<file path="src/rtl/cpu_alu_sequencer.sv">
// Sequences the 6502 combinational ALU: one request in, k ALU cycles, one result out.
// Optional N/Z result flags are built when CPU_ALU_SEQ_FLAGS_EN is defined.
module cpu_alu_sequencer (
  input  logic       clk,
  input  logic       rst_n,
  input  logic       req_valid,
  output logic       req_ready,
  input  logic [2:0] req_op,
  input  logic [7:0] req_a,
  input  logic [7:0] req_b,
  input  logic [3:0] req_cnt,
  output logic       alu_add,
  output logic       alu_sub,
  output logic       alu_or,
  output logic       alu_and,
  output logic       alu_eor,
  output logic       alu_inc_a,
  output logic [7:0] alu_a,
  output logic [7:0] alu_b,
  input  logic [7:0] alu_out,
  output logic       res_valid,
  input  logic       res_ready,
  output logic [7:0] res_data,
  output logic       res_n,
  output logic       res_z
);

  typedef enum logic [1:0] {IDLE, EXEC, DONE} state_t;

  state_t     state_reg, state_next;
  logic [3:0] cnt_reg, cnt_next;
  logic [7:0] a_reg, a_next;
  logic [7:0] b_reg, b_next;
  logic [7:0] res_data_reg, res_data_next;
  logic [5:0] sel_reg, sel_next;
  logic [5:0] sel_dec;
  logic       last_exec;

  // Select bit gi corresponds to opcode gi+1 (ADD..INC); PASS and 7 decode to none.
  genvar gi;
  generate
    for (gi = 0; gi < 6; gi++) begin : g_sel_dec
      assign sel_dec[gi] = (req_op == 3'(gi + 1));
    end
  endgenerate

  assign last_exec = (state_reg == EXEC) && (cnt_reg == 4'd1);

  always_ff @(posedge clk or negedge rst_n) begin
    if (!rst_n) begin
      state_reg    <= IDLE;
      cnt_reg      <= 4'd0;
      a_reg        <= 8'd0;
      b_reg        <= 8'd0;
      res_data_reg <= 8'd0;
      sel_reg      <= 6'd0;
    end else begin
      state_reg    <= state_next;
      cnt_reg      <= cnt_next;
      a_reg        <= a_next;
      b_reg        <= b_next;
      res_data_reg <= res_data_next;
      sel_reg      <= sel_next;
    end
  end

  always_comb begin
    state_next    = state_reg;
    cnt_next      = cnt_reg;
    a_next        = a_reg;
    b_next        = b_reg;
    res_data_next = res_data_reg;
    sel_next      = sel_reg;
    case (state_reg)
      IDLE: begin
        if (req_valid) begin
          a_next     = req_a;
          b_next     = req_b;
          cnt_next   = (req_op == 3'd6 && req_cnt != 4'd0) ? req_cnt : 4'd1;
          sel_next   = sel_dec;
          state_next = EXEC;
        end
      end
      EXEC: begin
        // Feed the result back so repeated INC walks alu_a forward.
        a_next   = alu_out;
        cnt_next = cnt_reg - 4'd1;
        if (cnt_reg == 4'd1) begin
          res_data_next = alu_out;
          sel_next      = 6'd0;
          state_next    = DONE;
        end
      end
      DONE: begin
        if (res_ready) state_next = IDLE;
      end
      default: state_next = IDLE;
    endcase
  end

`ifdef CPU_ALU_SEQ_FLAGS_EN
  logic res_n_reg, res_z_reg;

  always_ff @(posedge clk or negedge rst_n) begin
    if (!rst_n) begin
      res_n_reg <= 1'b0;
      res_z_reg <= 1'b0;
    end else if (last_exec) begin
      res_n_reg <= alu_out[7];
      res_z_reg <= (alu_out == 8'd0);
    end
  end

  assign res_n = res_n_reg;
  assign res_z = res_z_reg;
`else
  logic unused_last_exec;
  assign unused_last_exec = last_exec;
  assign res_n = 1'b0;
  assign res_z = 1'b0;
`endif

  // Gated by rst_n so the handshake stays closed while reset is held.
  assign req_ready = (state_reg == IDLE) && rst_n;
  assign res_valid = (state_reg == DONE);
  assign res_data  = res_data_reg;
  assign alu_a     = a_reg;
  assign alu_b     = b_reg;
  assign {alu_inc_a, alu_eor, alu_and, alu_or, alu_sub, alu_add} = sel_reg;

endmodule

</file>
<file path="config.mk">
export PLATFORM = asap7
export DESIGN_NAME = cpu_alu_sequencer
export DESIGN_NICKNAME = d
export VERILOG_FILES = /design/src/rtl/cpu_alu_sequencer.sv
export SDC_FILE = /design/constraint.sdc
export NUM_CORES = 1
export LEC_CHECK = 0
export ABC_AREA = 1
export BUFFER_PORTS_ARGS = -buffer_cell BUFx2_ASAP7_75t_R
export CAP_MARGIN = 40
export CORE_MARGIN = 1.2
export CORE_UTILIZATION = 57
export CORNER = TC
export DETAILED_ROUTE_END_ITERATION = 8
export PLACE_DENSITY = 0.87
export SYNTH_ARGS = -nofsm -noshare
export SYNTH_HDL_FRONTEND = slang
export SYNTH_SLANG_ARGS = --single-unit
</file>
<file path="constraint.sdc">
# times in ps, capacitances in fF
create_clock -name clk -period 660 [get_ports clk]
set_clock_uncertainty 5 [all_clocks]
set_input_delay 33 -clock clk [delete_from_list [all_inputs] [get_ports clk]]
set_output_delay 33 -clock clk [all_outputs]
set_load 0.5 [all_outputs]
</file>
==> flow_summary.toml, run 1 <==
[timing]
achievable-frequency_mhz = 2700
timing_max_transition_violations_final = 0
fin_tns_setup_ps = 0
setup_violations = 0
worstMarginPinSlew_ps = 225
report.final.hold_viol_count = 0
finalCritPeriodShare = 0.561
remaining_max_slew_budget_at_the_tightest_pin = 0.297
layout_min_cycle_time_ps = 370
rsz0062_at_grt = "false"

[cells_and_area]
register_area_um2 = 13.6
num_antenna_cells = 0
final_layout_size_suffix_gt1_frac = 0.345
flow.area_growth_from_synthesis_pct = 26.7
mostFrequentLayoutCell = "BUFx2_ASAP7_75t_R"
final_cell_mix = "BUFx2_ASAP7_75t_R (93), INVx1_ASAP7_75t_R (38), DFFASRHQNx1_ASAP7_75t_R (36), TIEHIx1_ASAP7_75t_R (36), NAND2x1_ASAP7_75t_R (29)"
fillerInstances = 268
multi_input_comb_area_um2 = 13.6
final_net_count = 377
design_area_um2 = 39.3

[job]
cap_viol_max_count = 0

[critical_path]
crit_path_start_kind = "flip-flop"
r2r_cells = 4
critical_path_arrival_ps = 412
endpoint_kind = "flip-flop"
worst_ep_required_time_ps = 701
r2r-end = "sel_reg[5]"
timing_worst_setup_path_type = "flip-flop to flip-flop"
setup_slack_on_the_worst_flop_to_flop_path_ps = 290
worstPathMaxFanout = 24
timing.rr.start = "state_reg[1]"

[route]
route.layer.m2.wl_um = 193
detailroute.via_count = 2171
wl_m4_um = 62
final_antenna_net_count = 0
m3_wirelength_um = 291
post_drt_via_cell_ratio = 5.51
highest_layer = "M5"
wirelength_um = 589
detail_route.first_pass.iterations = 4
first_iter_violations = 24
drc_errors = 0
wl_per_cell_um = 1.49

[yosys]
synthesis.area_um2 = 31.0
syn-instance-count = 226
syn_area_per_cell_um2 = 0.137
yosysWarningCount = 1
synth-seq-area-share = 0.440
yosys.cell_types.count = 23
count_of_state_elements_after_synthesis = 36

[global_route]
grt_util_all_layers = 0.0809
number_of_global_route_vias_before_repair = 2192
grt_pass1_wl_um = 997
pin_count_of_the_biggest_net_entering_global_routing = 38
grt_overflow_total = 0

[clock_network]
cts_sinks = 36
post_cts_resize_count = 0
cts_made_buffers = 5
clock_transition_at_the_register_clock_pins_on_the_worst_setup_and_hold_paths_after_cts_ps = 34
cts_post_setup_buffers_inserted = 0
tritoncts = "built"
worstSkewPairLatency_ps = 52
clk_path_buf_depth = 2
cts-htree-levels = 2
clock-root-buffer = "BUFx2_ASAP7_75t_R"

[die]
chipWidth_um = 9.78
core_region_area_um2 = 51.2
ios = 69
floorplan.die_area_um2 = 95.6
start_util = 0.606
die_height_um = 9.78
core.rowCount = 26

[worst_hold_path]
hold_path_depth = 4
min-delay-start = "req_a[5]"
hold_path_end = "alu_a[5]"
type_of_the_tightest_min_delay_check = "primary input to flip-flop"

[power]
cellPowerDensity_nw_per_um2 = 9000
worst_case_vdd_ir_drop_mv = 2.13
static-leakage-power_nw = 25.6

[place]
finalWeightedCongestion = 0.524
detailed_place_hpwl_um = 462
placement.cell_area_um2 = 37.1
numPortBuffers = 66

[outcome]
status = "complete, no violations"
[critical path: stages, from the launching register on]
cell	delay, ps
DFFASRHQNx1_ASAP7_75t_R	115
AND3x1_ASAP7_75t_R	132
AOI21x1_ASAP7_75t_R	69
NAND2x1_ASAP7_75t_R	28
NAND2x1_ASAP7_75t_R	12
[metrics by stage]
stage | power, mW | instances | hold WS (ps) | setup slack (ps) | utilization
4_1_cts | 0.355 | 393 | 1.48 | 288 | 0.767
5_1_grt | 0.371 | 394 | 2.62 | 272 | 0.768
6_report | 0.354 | 394 | 3.64 | 290 | 0.768
3_3_place_gp | 0.316 | 366 | 51.5 | 302 | 0.726
3_5_place_dp | 0.319 | 366 | 51.6 | 296 | 0.726
2_1_floorplan | 0.288 | 262 | 6.84 | 442 | -
[where the power goes]
part | switching (mW) | internal, mW | total, mW
Combinational | 0.101 | 0.0805 | 0.181
Sequential | 0.0301 | 0.107 | 0.137
Clock | 0.0203 | 0.0155 | 0.0359
[cell type report]
cell class | instances | share of cell area
multi-input combinational | 132 | 0.345
tie | 38 | 0.0423
timing repair buffer | 87 | 0.161
inverter | 42 | 0.0493
sequential | 36 | 0.347
tap | 52 | 0.0386
clock buffer | 7 | 0.0163
[worst max path at each step]
stage,end,slack (ps),start,cells after the start
floorplan,sel_reg[5],442,state_reg[0],6
global placement,sel_reg[4],302,state_reg[1],4
detailed placement,sel_reg[4],296,state_reg[1],4
CTS,sel_reg[5],288,state_reg[1],4
global route,sel_reg[2],272,state_reg[1],4
finish,sel_reg[5],290,state_reg[1],4
[synth_stat cells, drive strengths merged]
cell type | number | share of area
AND2 | 11 | 0.031
AND3 | 3 | 0.0085
AO21 | 19 | 0.054
AOI21 | 16 | 0.060
BUF | 14 | 0.057
DFFASRHQN | 36 | 0.44
INV | 42 | 0.063
NAND2 | 35 | 0.11
NAND3 | 2 | 0.010
NOR2 | 18 | 0.053
NOR3 | 1 | 0.0094
OAI21 | 27 | 0.10
TIEHI | 1 | 0.0014
TIELO | 1 | 0.0014
[per-layer routing]
layer | global-route usage | vias up
M1 | - | 879
M2 | 0.156 | 1122
M3 | 0.162 | 126
M4 | 0.0404 | 44
M5 | 0.0384 | 0
M6 | 0 | 0
M7 | 0 | -
[repair_timing]
action	in CTS	in global routing
hold buffers	20	1
hold endpoints to repair	28	2
setup endpoints to repair	0	0
[logic make-up (layout without fill, tap and decap cells)]
kind of cell / count (synthesis) / in the layout / synth area share
simple gates: 70 / 70 / 0.222
compound gates: 62 / 62 / 0.216
buf+inv: 56 / 136 / 0.120
flops: 36 / 36 / 0.440
other cells: 2 / 38 / 0.00282
Note: power is estimated with default switching activity, not from simulation.
==> run 2: changes to the inputs <==
--- a/config.mk
+++ b/config.mk
@@ -9,10 +9,10 @@
 export BUFFER_PORTS_ARGS = -buffer_cell BUFx2_ASAP7_75t_R
 export CAP_MARGIN = 40
 export CORE_MARGIN = 1.2
-export CORE_UTILIZATION = 57
+export CORE_UTILIZATION = 53
 export CORNER = TC
 export DETAILED_ROUTE_END_ITERATION = 8
-export PLACE_DENSITY = 0.87
+export PLACE_DENSITY = 0.81
 export SYNTH_ARGS = -nofsm -noshare
 export SYNTH_HDL_FRONTEND = slang
 export SYNTH_SLANG_ARGS = --single-unit
==> constraint.sdc (replaced) <==
# times in ps, capacitances in fF
create_clock -name clk -period 350 [get_ports clk]
set_clock_uncertainty 5 [all_clocks]
set_input_delay 17.5 -clock clk [delete_from_list [all_inputs] [get_ports clk]]
set_output_delay 17.5 -clock clk [all_outputs]
set_load 0.5 [all_outputs]
==> run 2 against run 1 <==
  * Die area up 5.7%
  * Register-to-register slack worse by 210 ps
  * First-iteration DRC count down 8.3%
  * Total power up 95%
  * Via count up 13%
==> flow_summary.toml, run 2 (synthesis results as in run 1) <==
[worst_hold_path]
type_of_the_tightest_min_delay_check = "primary input to flip-flop"

[route]
post_drt_via_cell_ratio = 5.66
wl_m4_um = 70
wl_per_cell_um = 1.56
m3_wirelength_um = 355
detailroute.via_count = 2457
final_antenna_net_count = 0
detail_route.first_pass.iterations = 3
first_iter_violations = 22
wirelength_um = 677
route.layer.m2.wl_um = 209
drc_errors = 0

[global_route]
grt_overflow_total = 0
number_of_global_route_vias_before_repair = 2395
pin_count_of_the_biggest_net_entering_global_routing = 37
grt_util_all_layers = 0.0872
grt_pass1_wl_um = 1100

[place]
placement.cell_area_um2 = 37.8
finalWeightedCongestion = 0.534
dp_worst_setup_slack_ps = 76.0
detailed_place_hpwl_um = 469
numPortBuffers = 66

[cells_and_area]
multi_input_comb_area_um2 = 13.6
design_area_um2 = 42.3
num_antenna_cells = 0
fillerInstances = 292
final_cell_mix = "BUFx2_ASAP7_75t_R (125), INVx1_ASAP7_75t_R (38), DFFASRHQNx1_ASAP7_75t_R (36), TIEHIx1_ASAP7_75t_R (36), NAND2x1_ASAP7_75t_R (29)"
mostFrequentLayoutCell = "BUFx2_ASAP7_75t_R"
final_net_count = 415
register_area_um2 = 13.6
final_layout_size_suffix_gt1_frac = 0.411
flow.area_growth_from_synthesis_pct = 36.3

[outcome]
status = "complete, no violations"

[timing]
setup_violations = 0
worstMarginPinSlew_ps = 106
finalCritPeriodShare = 0.787
timing_max_transition_violations_final = 0
achievable-frequency_mhz = 3630
fin_tns_setup_ps = 0
fin_ws_ps = 74.6
remaining_max_slew_budget_at_the_tightest_pin = 0.667
report.final.hold_viol_count = 0
layout_min_cycle_time_ps = 275
rsz0062_at_grt = "false"

[die]
core_region_area_um2 = 55.1
start_util = 0.563
die_height_um = 10.1
ios = 69
floorplan.die_area_um2 = 101
chipWidth_um = 10.1
core.rowCount = 27

[clock_network]
cts-htree-levels = 2
cts_sinks = 36
cts_post_setup_buffers_inserted = 0
clock_transition_at_the_register_clock_pins_on_the_worst_setup_and_hold_paths_after_cts_ps = 33
clock-root-buffer = "BUFx2_ASAP7_75t_R"
clk_path_buf_depth = 2
cts_made_buffers = 5
tritoncts = "built"
worstSkewPairLatency_ps = 53

[critical_path]
crit_path_start_kind = "flip-flop"
cp_slowest_stage_delay_ps = 79
worstPathMaxFanout = 16
critical_path_arrival_ps = 305
highest_delay_cell_along_the_critical_path = "DFFASRHQNx1_ASAP7_75t_R"
timing_worst_setup_path_type = "flip-flop to flip-flop"
worst_ep_required_time_ps = 380
endpoint_kind = "flip-flop"
timing.critical_path.cells = "INVx2, NAND2x2, NOR3x2, BUFx6f, NAND2x1, OAI21x1"

[power]
cellPowerDensity_nw_per_um2 = 16300
static-leakage-power_nw = 28.7
worst_case_vdd_ir_drop_mv = 4.45

[job]
cap_viol_max_count = 0
## run 2: metal layers
metal / vias to the layer above / share of wire / global-route usage
M7: - / 0 / 0
M6: 0 / 0 / 0
M5: 0 / 0.061 / 0.0379
M4: 47 / 0.10 / 0.0361
M3: 156 / 0.52 / 0.189
M2: 1299 / 0.31 / 0.161
M1: 955 / - / -
## run 2: final timing paths
path,cells past startpoint,startpoint,to,slack [ps]
min reg2reg,1,res_data[6],res_data[6],51
min,5,req_op[0],sel_reg[2],0.8
max reg2reg,6,state_reg[0],res_data[2],75
max in group asynchronous,3,rst_n,alu_a[5],305
max,6,state_reg[0],res_data[2],75
min in group asynchronous,3,rst_n,sel_reg[5],2
## run 2: timing repair
item | 4_1_cts | 5_1_grt
gates resized for setup | 0 | 0
hold endpoints to repair | 68 | 0
hold buffers | 53 | 0
## run 2: area by class of cell
class | instances | area share
clock buffer | 7 | 0.0152
inverter | 42 | 0.0458
multi-input combinational | 132 | 0.321
sequential | 36 | 0.323
tap | 54 | 0.0372
tie | 38 | 0.0393
timing repair buffer | 125 | 0.219
## run 2: power breakdown
group / leakage [nW] / total (mW) / internal, mW / switching (mW)
sequential: 6.16 / 0.255 / 0.201 / 0.0543
clock: 0.716 / 0.0683 / 0.0293 / 0.0390
combinational: 21.9 / 0.367 / 0.167 / 0.201
## run 2: worst max-delay path, delay by kind of cell, from the launching register on
kind            cells  cell delay (ps)
compound gates      1               10
simple gates        3               82
buf+inv             2               76
flops               1               79
## run 2: per-stage QoR
stage / hold slack, ps / total power [mW] / std cells / util
floorplan: -8.66 / 0.543 / 262 / -
global placement: 37.1 / 0.606 / 374 / 0.686
detailed placement: 37.4 / 0.611 / 374 / 0.686
CTS: 2.82 / 0.690 / 434 / 0.767
global route: 3.19 / 0.720 / 434 / 0.767
finish: 0.805 / 0.691 / 434 / 0.767
==> run 3: changes to the inputs <==
--- a/config.mk
+++ b/config.mk
@@ -9,10 +9,10 @@
 export BUFFER_PORTS_ARGS = -buffer_cell BUFx2_ASAP7_75t_R
 export CAP_MARGIN = 40
 export CORE_MARGIN = 1.2
-export CORE_UTILIZATION = 53
+export CORE_UTILIZATION = 48
 export CORNER = TC
 export DETAILED_ROUTE_END_ITERATION = 8
-export PLACE_DENSITY = 0.81
+export PLACE_DENSITY = 0.78
 export SYNTH_ARGS = -nofsm -noshare
 export SYNTH_HDL_FRONTEND = slang
 export SYNTH_SLANG_ARGS = --single-unit
==> constraint.sdc (replaced) <==
# times in ps, capacitances in fF
create_clock -name clk -period 250 [get_ports clk]
set_clock_uncertainty 5 [all_clocks]
set_input_delay 12.5 -clock clk [delete_from_list [all_inputs] [get_ports clk]]
set_output_delay 12.5 -clock clk [all_outputs]
set_load 0.5 [all_outputs]
==> run 3 against run 2 <==
  * Worst hold slack better by 2.6 ps
  * Critical path depth decreased by 2
  * Setup slack lost 55 ps
  * Via count down 0.45%
  * Cell count increased by 4.1%
  * Total power up 44%
  * Final area grew 3.3%
  * Non-clock buffer count rose by 13
  * Die area grew 7.9%
  * Sequential share of layout area is 1.0 points lower
  * Core utilization fell by 6.9 points
  * Largest power group unchanged
==> flow_summary.toml, run 3 (synthesis results as in run 1) <==
[route]
drc_errors = 0
route.layer.m2.wl_um = 221
detailroute.via_count = 2446
highest_layer = "M5"
wl_m4_um = 68
first_iter_violations = 44
wl_per_cell_um = 1.44
wirelength_um = 652
detail_route.first_pass.iterations = 4
m3_wirelength_um = 318
post_drt_via_cell_ratio = 5.41
final_antenna_net_count = 0

[critical_path]
crit_path_start_kind = "flip-flop"
endpoint_kind = "output pin"
critical_path_arrival_ps = 213
worstPathMaxFanout = 9
cp_slowest_stage_delay_ps = 70
critical-path-top-delay-family = "buffers and inverters"
sum_of_buffers_and_inverters_on_the_critical_path = 3
timing.critical_path.cells = "INVx2, BUFx3, NOR2x1, BUFx2"
highest_delay_cell_along_the_critical_path = "DFFASRHQNx1_ASAP7_75t_R"
worst_ep_required_time_ps = 233
timing_worst_setup_path_type = "flip-flop to output pin"

[timing]
timing_max_transition_violations_final = 0
report.final.hold_viol_count = 0
worstMarginPinSlew_ps = 108
fin_ws_ps = 19.2
finalCritPeriodShare = 0.923
fin_tns_setup_ps = 0
rsz0062_at_grt = "false"
fin_hold_ws_ps = 3.37
remaining_max_slew_budget_at_the_tightest_pin = 0.663
setup_violations = 0
layout_min_cycle_time_ps = 231
achievable-frequency_mhz = 4330

[cells_and_area]
fillerInstances = 319
num_antenna_cells = 0
mostFrequentLayoutCell = "BUFx2_ASAP7_75t_R"
flow.area_growth_from_synthesis_pct = 40.9
final_layout_size_suffix_gt1_frac = 0.431
layoutNonFillerInstCount = 452
design_area_um2 = 43.7
final_util = 0.699
final_cell_mix = "BUFx2_ASAP7_75t_R (131), INVx1_ASAP7_75t_R (38), DFFASRHQNx1_ASAP7_75t_R (36), TIEHIx1_ASAP7_75t_R (36), NAND2x1_ASAP7_75t_R (29)"
final_net_count = 428

[clock_network]
cts-htree-levels = 2
clock-root-buffer = "BUFx2_ASAP7_75t_R"
tritoncts = "built"
cts_sinks = 36
post_cts_resize_count = 0
cts_made_buffers = 5
clk_path_buf_depth = 2
worstSkewPairLatency_ps = 52
clock_transition_at_the_register_clock_pins_on_the_worst_setup_and_hold_paths_after_cts_ps = 34

[place]
detailed_place_hpwl_um = 461
placement.cell_area_um2 = 38.3
numPortBuffers = 66
finalWeightedCongestion = 0.550
numPlacedInstances = 382
dp_worst_setup_slack_ps = 9.07

[worst_hold_path]
type_of_the_tightest_min_delay_check = "primary input to flip-flop"

[die]
start_util = 0.496
die_height_um = 10.4
core.rowCount = 29
ios = 69
floorplan.die_area_um2 = 109
chipWidth_um = 10.4
core_region_area_um2 = 62.6

[outcome]
status = "complete, no violations"

[global_route]
grt_overflow_total = 0
grt_util_all_layers = 0.0764
number_of_global_route_vias_before_repair = 2392
pin_count_of_the_biggest_net_entering_global_routing = 37
grt_pass1_wl_um = 1080

[power]
worst_case_vdd_ir_drop_mv = 5.36
cellPowerDensity_nw_per_um2 = 22800
static-leakage-power_nw = 30.5
finalPower_mw = 0.998

[job]
cap_viol_max_count = 0
[run 3: cell types whose count changed in the layout (fill, tap and decap cells not counted), sizes merged]
cell  previous run  this run
BUF            132       145
INV             42        43
[run 3: area by class of cell]
| class | instances | area [um^2] | share of cell area |
|---|---|---|---|
| Inverter | 42 | 1.94 | 0.0444 |
| Clock buffer | 7 | 0.714 | 0.0163 |
| Multi-Input combinational cell | 132 | 13.6 | 0.311 |
| Tap cell | 58 | 1.69 | 0.0387 |
| Clock inverter | 1 | 0.0729 | 0.00167 |
| Timing Repair Buffer | 138 | 10.4 | 0.238 |
| Tie cell | 38 | 1.66 | 0.0380 |
| Sequential cell | 36 | 13.6 | 0.312 |
[run 3: per-layer routing]
metal / vias up / track usage
M7: - / 0
M6: 0 / 0
M5: 0 / 0.0324
M4: 42 / 0.0346
M3: 147 / 0.157
M2: 1275 / 0.149
M1: 982 / -
[run 3: worst paths after layout]
path,startpoint,end,slack [ps],cells after the start
max in group asynchronous,rst_n,alu_a[4],193,4
min in group asynchronous,rst_n,sel_reg[1],13,4
worst max-delay path,state_reg[0],res_valid,19,4
worst min register to register,res_data[0],res_data[0],50,1
worst max register to register,state_reg[0],alu_a[1],21,4
worst min-delay path,req_a[6],alu_a[6],3,5
[run 3: worst reg2reg max path, stage delays in order (launching register included)]
cell	delay (ps)
DFFASRHQNx1_ASAP7_75t_R	68
INVx2_ASAP7_75t_R	19
OAI21x1_ASAP7_75t_R	38
INVx1_ASAP7_75t_R	58
AOI21x1_ASAP7_75t_R	22
[run 3: power by group]
part / switching [mW] / internal [mW] / total (mW)
combinational: 0.300 / 0.252 / 0.553
clock: 0.0569 / 0.0487 / 0.106
sequential: 0.0587 / 0.281 / 0.340
[run 3: timing repair]
action | 4_1_cts | 5_1_grt
setup buffers | 0 | 2
hold buffers | 56 | 4
endpoints found under the hold margin | 70 | 4
setup endpoints to repair | 0 | 9
